## src/rtl/cache_ctrl_wt_if.sv

```systemverilog
// Processor/memory-side bus of the write-through cache controller.
// The controller takes the slave modport; the requester side takes master.
interface cache_ctrl_wt_if #(
  parameter int ADDR_W   = 10,
  parameter int OFFSET_W = 2
);
  logic                mem_read;
  logic                mem_write;
  logic                flush;
  logic [ADDR_W-1:0]   addr;
  logic                mem_ready;
  logic                stall;
  logic                hit;
  logic                cache_write;
  logic                cache_fill;
  logic [OFFSET_W-1:0] fill_offset;
  logic                main_read;
  logic                main_write;
  logic [ADDR_W-1:0]   main_addr;

  modport slave (
    input  mem_read, mem_write, flush,
    input  addr, mem_ready,
    output stall, hit, cache_write,
    output cache_fill, fill_offset,
    output main_read, main_write, main_addr
  );

  modport master (
    output mem_read, mem_write, flush,
    output addr, mem_ready,
    input  stall, hit, cache_write,
    input  cache_fill, fill_offset,
    input  main_read, main_write, main_addr
  );
endinterface

```

## src/rtl/cache_ctrl_wt.sv

```systemverilog
// Direct-mapped write-through/no-allocate cache controller, falling-edge state.
// Define CACHE_PERF_CNT_EN to add saturating read-hit/miss/write counters.
module cache_ctrl_wt #(
  parameter int ADDR_W   = 10,
  parameter int INDEX_W  = 5,
  parameter int OFFSET_W = 2
) (
  input logic clk,
  input logic rst,
  cache_ctrl_wt_if.slave bus
`ifdef CACHE_PERF_CNT_EN
  ,
  output logic [15:0] rd_hits,
  output logic [15:0] rd_misses,
  output logic [15:0] wr_count
`endif
);
  localparam int TAG_W = ADDR_W - INDEX_W - OFFSET_W;
  localparam int LINES = 1 << INDEX_W;
  localparam logic [OFFSET_W-1:0] CNT_MAX = '1;

  typedef enum logic [1:0] {
    IDLE, FILL, WRITE, FLUSH
  } state_e;

  state_e              state_q, state_d;
  logic [LINES-1:0]    valid_q, valid_d;
  logic [TAG_W-1:0]    tag_q [LINES];
  logic [TAG_W-1:0]    tag_d [LINES];
  logic [OFFSET_W-1:0] cnt_q, cnt_d;
  logic [ADDR_W-1:0]   req_q, req_d;
  logic                wr_hit_q, wr_hit_d;
  logic                wr_first_q, wr_first_d;

  logic [TAG_W-1:0]    a_tag, r_tag;
  logic [INDEX_W-1:0]  a_idx, r_idx;
  logic                hit, idle, go_flush;
  logic                go_fill, go_wr, fill_done;

  assign a_tag = bus.addr[ADDR_W-1 -: TAG_W];
  assign a_idx = bus.addr[OFFSET_W +: INDEX_W];
  assign r_tag = req_q[ADDR_W-1 -: TAG_W];
  assign r_idx = req_q[OFFSET_W +: INDEX_W];

  assign hit     = valid_q[a_idx] && (tag_q[a_idx] == a_tag);
  assign bus.hit = hit;

  assign idle      = (state_q == IDLE);
  assign go_flush  = idle && bus.flush;
  assign go_fill   = idle && !bus.flush && bus.mem_read && !hit;
  assign go_wr     = idle && !bus.flush && !bus.mem_read && bus.mem_write;
  assign fill_done = (state_q == FILL) && bus.mem_ready && (cnt_q == CNT_MAX);

  always_ff @(negedge clk or negedge rst) begin
    if (!rst) begin
      state_q <= IDLE;
    end else begin
      state_q <= state_d;
    end
  end

  always_comb begin
    state_d = state_q;
    case (state_q)
      IDLE: begin
        if (go_flush)     state_d = FLUSH;
        else if (go_fill) state_d = FILL;
        else if (go_wr)   state_d = WRITE;
      end
      FILL:    if (fill_done) state_d = IDLE;
      WRITE:   if (bus.mem_ready) state_d = IDLE;
      FLUSH:   state_d = IDLE;
      default: state_d = IDLE;
    endcase
  end

  always_comb begin
    bus.stall       = 1'b0;
    bus.cache_write = 1'b0;
    bus.cache_fill  = 1'b0;
    bus.fill_offset = '0;
    bus.main_read   = 1'b0;
    bus.main_write  = 1'b0;
    bus.main_addr   = '0;
    case (state_q)
      IDLE: begin
        bus.stall = bus.flush
                  | (bus.mem_read & ~hit)
                  | bus.mem_write;
      end
      FILL: begin
        bus.stall       = 1'b1;
        bus.main_read   = 1'b1;
        bus.main_addr   = {req_q[ADDR_W-1:OFFSET_W], cnt_q};
        bus.fill_offset = cnt_q;
        bus.cache_fill  = bus.mem_ready;
      end
      WRITE: begin
        bus.stall       = 1'b1;
        bus.main_write  = 1'b1;
        bus.main_addr   = req_q;
        bus.cache_write = wr_first_q & wr_hit_q;
      end
      default: bus.stall = 1'b1;
    endcase
  end

  // Line is invalidated at fill start so a reset or abort leaves it unusable.
  always_comb begin
    valid_d    = valid_q;
    tag_d      = tag_q;
    cnt_d      = cnt_q;
    req_d      = req_q;
    wr_hit_d   = wr_hit_q;
    wr_first_d = 1'b0;
    if (go_flush) valid_d = '0;
    if (go_fill) begin
      req_d          = bus.addr;
      valid_d[a_idx] = 1'b0;
      cnt_d          = '0;
    end
    if (go_wr) begin
      req_d      = bus.addr;
      wr_hit_d   = hit;
      wr_first_d = 1'b1;
    end
    if (state_q == FILL && bus.mem_ready) begin
      cnt_d = cnt_q + OFFSET_W'(1);
      if (cnt_q == CNT_MAX) begin
        valid_d[r_idx] = 1'b1;
        tag_d[r_idx]   = r_tag;
      end
    end
  end

  always_ff @(negedge clk or negedge rst) begin
    if (!rst) begin
      valid_q    <= '0;
      tag_q      <= '{default: '0};
      cnt_q      <= '0;
      req_q      <= '0;
      wr_hit_q   <= 1'b0;
      wr_first_q <= 1'b0;
    end else begin
      valid_q    <= valid_d;
      tag_q      <= tag_d;
      cnt_q      <= cnt_d;
      req_q      <= req_d;
      wr_hit_q   <= wr_hit_d;
      wr_first_q <= wr_first_d;
    end
  end

`ifdef CACHE_PERF_CNT_EN
  logic        rd_hit_acc;
  logic [15:0] rd_hits_q, rd_misses_q, wr_count_q;

  assign rd_hit_acc = idle && !bus.flush && bus.mem_read && hit;

  always_ff @(negedge clk or negedge rst) begin
    if (!rst) begin
      rd_hits_q   <= '0;
      rd_misses_q <= '0;
      wr_count_q  <= '0;
    end else begin
      if (rd_hit_acc && rd_hits_q != 16'hFFFF)
        rd_hits_q <= rd_hits_q + 16'd1;
      if (go_fill && rd_misses_q != 16'hFFFF)
        rd_misses_q <= rd_misses_q + 16'd1;
      if (go_wr && wr_count_q != 16'hFFFF)
        wr_count_q <= wr_count_q + 16'd1;
    end
  end

  assign rd_hits   = rd_hits_q;
  assign rd_misses = rd_misses_q;
  assign wr_count  = wr_count_q;
`endif
endmodule
```

## src/flat_wrapper.sv

```systemverilog
// flat-port wrapper written by rule: the top's interface ports become plain ports
module cache_ctrl_wt_flat 
#(
  parameter int ADDR_W   = 10,
  parameter int INDEX_W  = 5,
  parameter int OFFSET_W = 2
)
  (clk, rst, bus_mem_read, bus_mem_write, bus_flush, bus_addr, bus_mem_ready, bus_stall, bus_hit, bus_cache_write, bus_cache_fill, bus_fill_offset, bus_main_read, bus_main_write, bus_main_addr);
  cache_ctrl_wt_if #(.ADDR_W(ADDR_W), .OFFSET_W(OFFSET_W)) bus_i ();
  input logic clk;
  input logic rst;
  input wire logic [$bits(bus_i.mem_read)-1:0] bus_mem_read;
  input wire logic [$bits(bus_i.mem_write)-1:0] bus_mem_write;
  input wire logic [$bits(bus_i.flush)-1:0] bus_flush;
  input wire logic [$bits(bus_i.addr)-1:0] bus_addr;
  input wire logic [$bits(bus_i.mem_ready)-1:0] bus_mem_ready;
  output wire logic [$bits(bus_i.stall)-1:0] bus_stall;
  output wire logic [$bits(bus_i.hit)-1:0] bus_hit;
  output wire logic [$bits(bus_i.cache_write)-1:0] bus_cache_write;
  output wire logic [$bits(bus_i.cache_fill)-1:0] bus_cache_fill;
  output wire logic [$bits(bus_i.fill_offset)-1:0] bus_fill_offset;
  output wire logic [$bits(bus_i.main_read)-1:0] bus_main_read;
  output wire logic [$bits(bus_i.main_write)-1:0] bus_main_write;
  output wire logic [$bits(bus_i.main_addr)-1:0] bus_main_addr;
  assign bus_i.mem_read = bus_mem_read;
  assign bus_i.mem_write = bus_mem_write;
  assign bus_i.flush = bus_flush;
  assign bus_i.addr = bus_addr;
  assign bus_i.mem_ready = bus_mem_ready;
  assign bus_stall = bus_i.stall;
  assign bus_hit = bus_i.hit;
  assign bus_cache_write = bus_i.cache_write;
  assign bus_cache_fill = bus_i.cache_fill;
  assign bus_fill_offset = bus_i.fill_offset;
  assign bus_main_read = bus_i.main_read;
  assign bus_main_write = bus_i.main_write;
  assign bus_main_addr = bus_i.main_addr;
  cache_ctrl_wt #(.ADDR_W(ADDR_W), .INDEX_W(INDEX_W), .OFFSET_W(OFFSET_W)) u_core (.clk(clk), .rst(rst), .bus(bus_i));
endmodule
```

## config.mk

```make
export PLATFORM = ihp-sg13g2
export DESIGN_NAME = cache_ctrl_wt_flat
export DESIGN_NICKNAME = d
export VERILOG_FILES = /design/src/rtl/cache_ctrl_wt_if.sv /design/src/rtl/cache_ctrl_wt.sv /design/src/flat_wrapper.sv
export SDC_FILE = /design/constraint.sdc
export NUM_CORES = 1
export LEC_CHECK = 0
export ABC_AREA = 1
export BUFFER_PORTS_ARGS = -buffer_cell sg13g2_buf_2
export CORE_MARGIN = 22
export CORE_UTILIZATION = 45
export CTS_CLUSTER_SIZE = 4
export DETAILED_ROUTE_END_ITERATION = 7
export SYNTH_ARGS = -nofsm -noshare
export SYNTH_HDL_FRONTEND = slang
export SYNTH_SLANG_ARGS = --single-unit
```

## constraint.sdc

```tcl
create_clock -name clk -period 4.04 [get_ports clk]
set_input_delay 0.202 -clock clk [delete_from_list [all_inputs] [get_ports clk]]
set_output_delay 0.202 -clock clk [all_outputs]
set_load 0.005 [all_outputs]
```

==> results of run 1 <==
[state kept, by name, summed over array words and instances (netlist names)]
register,flops
u_core.tag_q,96
u_core.wr_hit_q,1
u_core.cnt_q,2
u_core.valid_q,32
u_core.state_q,2
u_core.req_q,10
u_core.wr_first_q,1
[cells in the mapped netlist, drive strengths merged]
cell type  number  area share
nand2         286        0.15
dfrbpq        144        0.50
o21ai         139       0.089
nor2           99       0.056
nor2b          82       0.056
buf            70       0.064
nand3          43       0.027
inv            36       0.016
a21oi          16       0.012
a22oi          16       0.012
nor3           14       0.014
a21o            3      0.0027
nand2b          2      0.0017
and3            1     0.00089
[cell usage in the layout, fill, tap and decap left out, drive strengths merged]
cell type  netlist  final
a21oi           16     16
o21ai          139    139
nor3            14     14
inv             36    195
a22oi           16     16
and3             1      1
nor2b           82     82
nand3           43     43
dfrbpq         144    144
buf             70    169
nor2            99     99
a21o             3      3
nand2          286    286
nand2b           2      2
[logic make-up after synthesis]
group           Yosys count  share of synthesized area
buf+inv                 106                     0.0796
flops                   144                      0.495
compound gates          174                      0.115
simple gates            527                      0.310
[metal layers]
metal | wire length [um] | part of all wire
Metal2 | 16000 | 0.52
Metal3 | 13200 | 0.43
Metal4 | 1390 | 0.045
Metal5 | 40 | 0.0013
[worst reg2reg max path, stage by stage (launching register included)]
cell	delay, ns
dfrbpq_1	0.21
nor2b_1	0.22
nand2_1	0.23
nor3_2	0.25
buf_1	0.21
nand3_1	0.33
o21ai_1	0.18
[where the power goes]
group / switching (mW) / total [mW] / internal, mW
combinational: 0.476 / 0.701 / 0.224
sequential: 0.0691 / 2.26 / 2.19
clock: 0.720 / 2.02 / 1.30
total: 1.27 / 4.98 / 3.72
[through the flow]
stage	power, mW	hold WS [ns]	instance area, um^2	setup slack [ns]	std cells
floorplan	2.84	0.266	14200	0.488	951
global placement	3.11	0.275	14400	0.0744	1001
detailed placement	3.12	0.279	14400	0.0256	1001
CTS	4.97	0.287	16800	0.118	1209
global route	5.20	0.299	16800	0.00489	1209
finish	4.98	0.285	16800	0.185	1209
[area by class of cell]
type	instances	area, um^2	area share
flip-flops and latches	144	7050	0.419
clock inverters	160	871	0.0518
clock buffers	49	1500	0.0894
repair buffers	120	1110	0.0658
multi-input cells	701	6070	0.361
inverters	35	220	0.0130
[timing repair]
action,in CTS,in global routing
setup endpoints to repair,0,1
hold endpoints to repair,0,0
setup buffers,0,0
gates resized for setup,0,4
[worst max path at each step]
stage                    endpoint
3_5_place_dp   u_core.valid_q[25]
2_1_floorplan     u_core.req_q[7]
3_3_place_gp      u_core.req_q[3]
6_report                bus_stall
5_1_grt                 bus_stall
4_1_cts                 bus_stall
==> reports/results.ini, run 1 <==
[global_route]
grt_max_degree = 17
grt_pass1_vias = 6948
use_metal3 = 0.135
grt_usage = 0.0851
antenna_found_initial = 0
grt_pass1_wl_mm = 47.3
overflow = 0
busiest_layer = Metal2
grtUsagemetal2 = 0.210
grtUsagemetal4 = 0.00373

[timing]
drv_fanout = 1
grt_setup_unrepaired = false
finalSetupViolations = 0
hold_violations = 0
worst_slew_pin_slew_ns = 0.623
relSlewSlack = 0.752
maxSlewViolCount = 0
clock_skew_ns = 0.0248
fin_setup_tns_ns = 0

[place]
portBuffers = 33
hpwl_mm = 21.7
gp_congestion = 0.461

[final_layout]
diodes = 0
final_layout_size_suffix_gt1_frac = 0.163
fillCellCount = 1768
synthToLayoutAreaGrowth_pct = 18.1
utilization = 0.545
fin_nets = 1211

[worst_setup_path]
crit_arrival_ns = 3.65
crit_cells = 15
cp.buffers_inverters = 2
crit_type = reg2out
crit_chain = nor2b_2 -> nor2_2 -> nand2_1 -> nand2_2 -> nand2_2 -> nor2_2 -> nand2_2 -> nand2_2 -> nand2_2 -> nor2_2 -> nand2_2 -> buf_1 -> nand2_1 -> nand3_1 -> buf_2
timing.rr.end = u_core.tag_q[92]
startpoint_type = flop
critPathCaptureType = output pin
cp_slowest_stage_delay_ns = 0.18
cp_max_fo = 3
required_ns = 3.84
rrSetupSlack_ns = 2.26
reg2reg_depth = 6
cp_top_family = simple AND/OR/NAND/NOR gates
cpMostUsedCell = nand2_2
cpMaxStageDelayCell = dfrbpq_1
crit_start = u_core.tag_q[0]
rr_startpoint = u_core.state_q[0]

[pwr]
p_per_area_mw_per_mm2 = 296
leakage_nw = 968
vdd_drop_max_uv = 14100

[die]
start_util = 0.461
fp.dieW_um = 222
die_h_um = 222
tap_cells = 0
placeableCoreArea_mm2 = 0.0309
io_pins = 34
fp.dieArea_mm2 = 0.0492
fp-row-count = 46

[hold_path]
hold_start = u_core.tag_q[3]
hold_depth = 2
hold_class = reg2reg
min_to = u_core.tag_q[3]

[cts]
clkSinkCount = 144
cts_max_level = 5
clk_path_buf_depth = 3
clk_latency_ns = 0.40
clkTransAtPathRegs_ns = 0.02
cts_hold_buf = 0
root_buffer = buf_8
cts_tree = done
numCtsBuffers = 49

[synth]
syn_avg_cell_area_um2 = 15.0
syn_nets = 967
synth_warnings = 1
mappedNetlistArea_mm2 = 0.0142
yosys.cell_types.count = 27
yosysSeqAreaShare = 0.495
synthCells = 951
ys_ff_latch = 144

[route]
vias_per_cell = 5.78
drcViolationCount = 0
vias = 6992
wl_mm = 30.7
first_pass_iters = 5
postRouteAntennaNets = 0
drt_iter0_drc = 347
wl_per_cell_um = 25.4

[flow_run]
drv_cap = 0

[outcome]
status = finished, violations left
failed_checks = max-fanout violations

Power figures use the tool's default switching activity.
==> run 2, diff against run 1 <==
--- a/constraint.sdc
+++ b/constraint.sdc
@@ -3,2 +3,2 @@
 set_output_delay 0.202 -clock clk [all_outputs]
-set_load 0.005 [all_outputs]
+set_load 0.02 [all_outputs]
==> reports/results.ini, run 2 (synthesis gave the netlist of run 1 again) <==
[global_route]
grt_pass1_wl_mm = 47.3
overflow = 0
antenna_found_initial = 0
grt_pass1_vias = 6948
grt_max_degree = 17
grt_usage = 0.0851

[worst_setup_path]
crit_arrival_ns = 3.62
reg2reg_depth = 6
cpMaxStageDelayCell = dfrbpq_1
required_ns = 3.84
crit_chain = nor2b_2 -> nor2_2 -> nand2_1 -> nand2_1 -> nand2_1 -> nor2_2 -> nand2_2 -> nand2_2 -> nand2_2 -> nor2b_2 -> nand2_2 -> nand2_1 -> nand3_1 -> buf_2
critPathCaptureType = output pin
startpoint_type = flop
crit_type = reg2out
cp_max_fo = 3
rr_startpoint = u_core.state_q[0]
rrSetupSlack_ns = 2.26
timing.rr.end = u_core.tag_q[92]
cp_slowest_stage_delay_ns = 0.18

[flow_run]
drv_cap = 0

[final_layout]
largest_reg_flops = 96
fin_nets = 1210
final_cell_mix = nand2_1, inv_1, dfrbpq_1
final_common_cell = nand2_1
regMostFlops = u_core.tag_q
synthToLayoutAreaGrowth_pct = 18.2
top_regs = u_core.tag_q x96, u_core.valid_q x32, u_core.req_q x10
diodes = 0
design_area_mm2 = 0.0168
final_layout_size_suffix_gt1_frac = 0.166

[timing]
drv_fanout = 1
clock_skew_ns = 0.0235
maxSlewViolCount = 0
grt_setup_unrepaired = false
worst_slew_pin_slew_ns = 0.615
relSlewSlack = 0.755
fin_setup_tns_ns = 0
finalSetupViolations = 0
hold_violations = 0

[hold_path]
hold_class = reg2reg
hold_depth = 2
min_to = u_core.tag_q[3]
hold_start = u_core.tag_q[3]

[cts]
clk_path_buf_depth = 3
cts_hold_buf = 0
clk_latency_ns = 0.40
post-cts-setup-buffer-count = 0
clkTransAtPathRegs_ns = 0.03
numCtsBuffers = 49
clkSinkCount = 144
cts_resized = 0
cts_max_level = 5
root_buffer = buf_8
cts_tree = done

[die]
fp.dieArea_mm2 = 0.0492
fp-row-count = 46
start_util = 0.461
tap_cells = 0
placeableCoreArea_mm2 = 0.0309
die_h_um = 222
io_pins = 34
fp.dieW_um = 222

[route]
vias_per_cell = 5.81
drcViolationCount = 0
wl_mm = 30.6
wl_per_cell_um = 25.3
vias = 7017
postRouteAntennaNets = 0
drt_iter0_drc = 333
first_pass_iters = 5

[pwr]
switching_share = 0.259
power_frac_comb = 0.147
seq_power_share = 0.451
vdd_drop_max_uv = 14000
p_clk_frac = 0.402
p_int_mw = 3.72
p_sw_mw = 1.30
p_per_area_mw_per_mm2 = 298
leakage_nw = 968
power_mw = 5.02

[place]
hpwl_mm = 21.7
gp_congestion = 0.461
placed_area_mm2 = 0.0144
portBuffers = 33

[outcome]
status = finished, violations left
failed_checks = max-fanout violations

[run 2: metrics by stage]
stage | utilization | hold slack (ns) | instances | setup slack, ns
finish | 0.545 | 0.285 | 1208 | 0.217
global route | 0.545 | 0.299 | 1208 | 0.0634
CTS | 0.544 | 0.287 | 1209 | 0.0970
detailed placement | 0.468 | 0.279 | 1001 | 0.0256
global placement | 0.468 | 0.275 | 1001 | 0.0744
floorplan | - | 0.266 | 951 | 0.488
[run 2: critical path: cells and delay by family (launching register included)]
| family | cells | cell delay [ns] |
|---|---|---|
| simple gates | 13 | 0.92 |
| flops | 1 | 0.18 |
| buf+inv | 1 | 0.12 |
[run 2: area by class of cell]
| cell class | instances | area, um^2 |
|---|---|---|
| fill | 1769 | 14000 |
| sequential | 144 | 7050 |
| multi-input combinational | 701 | 6080 |
| clock buffer | 49 | 1500 |
| timing repair buffer | 119 | 1100 |
| clock inverter | 160 | 871 |
| inverter | 35 | 220 |
[run 2: power by group through the flow]
stage	Sequential, mW	Clock [mW]	Combinational (mW)
6_report	2.26	2.02	0.736
4_1_cts	2.26	2.01	0.731
3_5_place_dp	2.27	0.153	0.727
2_1_floorplan	2.25	0.153	0.471
3_3_place_gp	2.27	0.153	0.720
5_1_grt	2.28	2.16	0.805
[run 2: worst max-delay path by stage]
stage,cells after the start,endpoint,slack [ns],from
final,14,bus_stall,0.22,u_core.tag_q[49]
after global routing,13,bus_stall,0.06,u_core.tag_q[2]
after CTS,15,bus_stall,0.1,u_core.tag_q[94]
after detailed placement,19,u_core.valid_q[25],0.03,bus_addr[3]
after global placement,19,u_core.req_q[3],0.07,bus_addr[2]
after floorplan,19,u_core.req_q[7],0.49,bus_addr[3]
[run 2: per-layer routing]
metal	track usage	wire length (um)
Metal2	0.210	15900
Metal3	0.135	13200
Metal4	0.00373	1440
Metal5	0	22
==> run 3, diff against run 2 <==
Settings changed: CORE_UTILIZATION 45 to 43.
==> reports/results.ini, run 3 (synthesis gave the netlist of run 1 again) <==
[place]
portBuffers = 33
gp_congestion = 0.486
dp_cells = 1004
hpwl_mm = 21.4
placement.setup.worst_slack_ns = 0.0195

[pwr]
vdd_drop_max_uv = 5810
p_sw_mw = 1.30
power_frac_comb = 0.145
p_per_area_mw_per_mm2 = 298
leakage_nw = 1050
p_clk_frac = 0.405
seq_power_share = 0.450
switching_share = 0.259
p_int_mw = 3.72

[timing]
maxSlewViolCount = 0
grt_setup_unrepaired = false
hold_violations = 0
fin_setup_tns_ns = 0
relSlewSlack = 0.769
worst_slew_pin_slew_ns = 0.580
finalSetupViolations = 0
drv_fanout = 1
clock_skew_ns = 0.0275
finalWorstSetupSlack_ns = 0.193

[worst_setup_path]
cp_max_fo = 2
cpMostUsedCell = nand2_1
crit_type = reg2out
critPathCaptureType = output pin
startpoint_type = flop
cp.buffers_inverters = 2
crit_arrival_ns = 3.64
cp_top_family = simple AND/OR/NAND/NOR gates
required_ns = 3.84
cpMaxStageDelayCell = dfrbpq_1
cp_slowest_stage_delay_ns = 0.17
crit_chain = nor2b_2 -> nor2_1 -> nand2_1 -> nand2_1 -> nand2_2 -> nor2_2 -> nand2_1 -> nand2b_2 -> nor2b_2 -> nand2_2 -> buf_1 -> nand2_1 -> nand3_1 -> buf_2

[global_route]
antenna_found_initial = 0
grt_usage = 0.0802
grt_pass1_vias = 6879
overflow = 0
grt_max_degree = 17
grt_pass1_wl_mm = 46.8

[cts]
root_buffer = buf_8
numCtsBuffers = 49
cts_hold_buf = 0
cts_max_level = 5
clk_path_buf_depth = 3
clkTransAtPathRegs_ns = 0.03
clkSinkCount = 144
clk_latency_ns = 0.40
cts_tree = done

[route]
drcViolationCount = 0
wl_per_cell_um = 24.9
vias = 6967
vias_per_cell = 5.74
first_pass_iters = 5
drt_iter0_drc = 346
postRouteAntennaNets = 0
wl_mm = 30.2

[final_layout]
fin_nets = 1215
synthToLayoutAreaGrowth_pct = 18.4
regMostFlops = u_core.tag_q
final_common_cell = nand2_1
fin_cells = 1213
top_regs = u_core.tag_q x96, u_core.valid_q x32, u_core.req_q x10
final_cell_mix = nand2_1, inv_1, dfrbpq_1
fillCellCount = 1898
final_layout_size_suffix_gt1_frac = 0.159
diodes = 0
largest_reg_flops = 96

[die]
placeableCoreArea_mm2 = 0.0323
die_h_um = 226
fp.dieArea_mm2 = 0.0511
io_pins = 34
fp-row-count = 47
fp.dieW_um = 226
tap_cells = 0
start_util = 0.441

[outcome]
failed_checks = max-fanout violations
status = finished, violations left

[flow_run]
drv_cap = 0

[hold_path]
hold_class = reg2reg

[run 3: cell types whose count changed in the layout (fill, tap and decap cells not counted), moves of 3 or more]
cell / previous run / this run
buf_1: 65 / 71
buf_2: 42 / 39
nand2_2: 36 / 30
nand2_1: 250 / 256
[run 3: metrics by stage]
step	area (um^2)	power (mW)	util	hold WS [ns]
after floorplan	14200	2.88	-	0.266
after global placement	14500	3.14	0.448	0.274
after detailed placement	14500	3.15	0.448	0.279
after CTS	16900	5.02	0.521	0.286
after global routing	16900	5.25	0.522	0.295
final	16900	5.02	0.522	0.286
[run 3: timing repair]
| item | 4_1_cts | 5_1_grt |
|---|---|---|
| hold endpoints to repair | 0 | 0 |
| gates resized for setup | 0 | 1 |
| setup endpoints to repair | 0 | 1 |
| setup buffers | 0 | 1 |
[run 3: power groups by stage]
stage | clock, mW | sequential (mW) | combinational, mW
floorplan | 0.153 | 2.25 | 0.471
global placement | 0.153 | 2.27 | 0.716
detailed placement | 0.153 | 2.27 | 0.724
CTS | 2.03 | 2.26 | 0.728
global route | 2.17 | 2.27 | 0.801
finish | 2.03 | 2.26 | 0.727
[run 3: worst min-delay path: stages (launching register included)]
cell and delay [ns]:
dfrbpq_1 0.17, nand2_1 0.04, o21ai_1 0.04
[run 3: layer usage]
layer	GRT usage	up-vias	wire length [um]	share of wire
Metal5	0	-	34	0.0011
Metal3	0.129	159	13200	0.44
Metal1	-	3689	-	-
Metal4	0.00181	3	1000	0.033
Metal2	0.197	3116	16000	0.53
[run 3: layout make-up]
class                      instances  area [um^2]  area share
sequential                       144         7050       0.418
multi-input combinational        701         6060       0.359
clock buffer                      49         1500      0.0892
clock inverter                   160          871      0.0517
timing repair buffer             124         1150      0.0684
inverter                          35          220      0.0130
[run 3: path summary, 6_finish.rpt]
path,endpoint,cells past startpoint,start,slack (ns)
min in group asynchronous,u_core.tag_q[6],2,rst,2.19
hold reg to reg,u_core.tag_q[37],2,u_core.tag_q[37],0.29
setup reg to reg,u_core.tag_q[90],6,u_core.state_q[0],2.18
max in group asynchronous,u_core.tag_q[31],4,rst,1.28
hold / removal,u_core.tag_q[37],2,u_core.tag_q[37],0.29
setup / recovery,bus_stall,14,u_core.tag_q[2],0.19
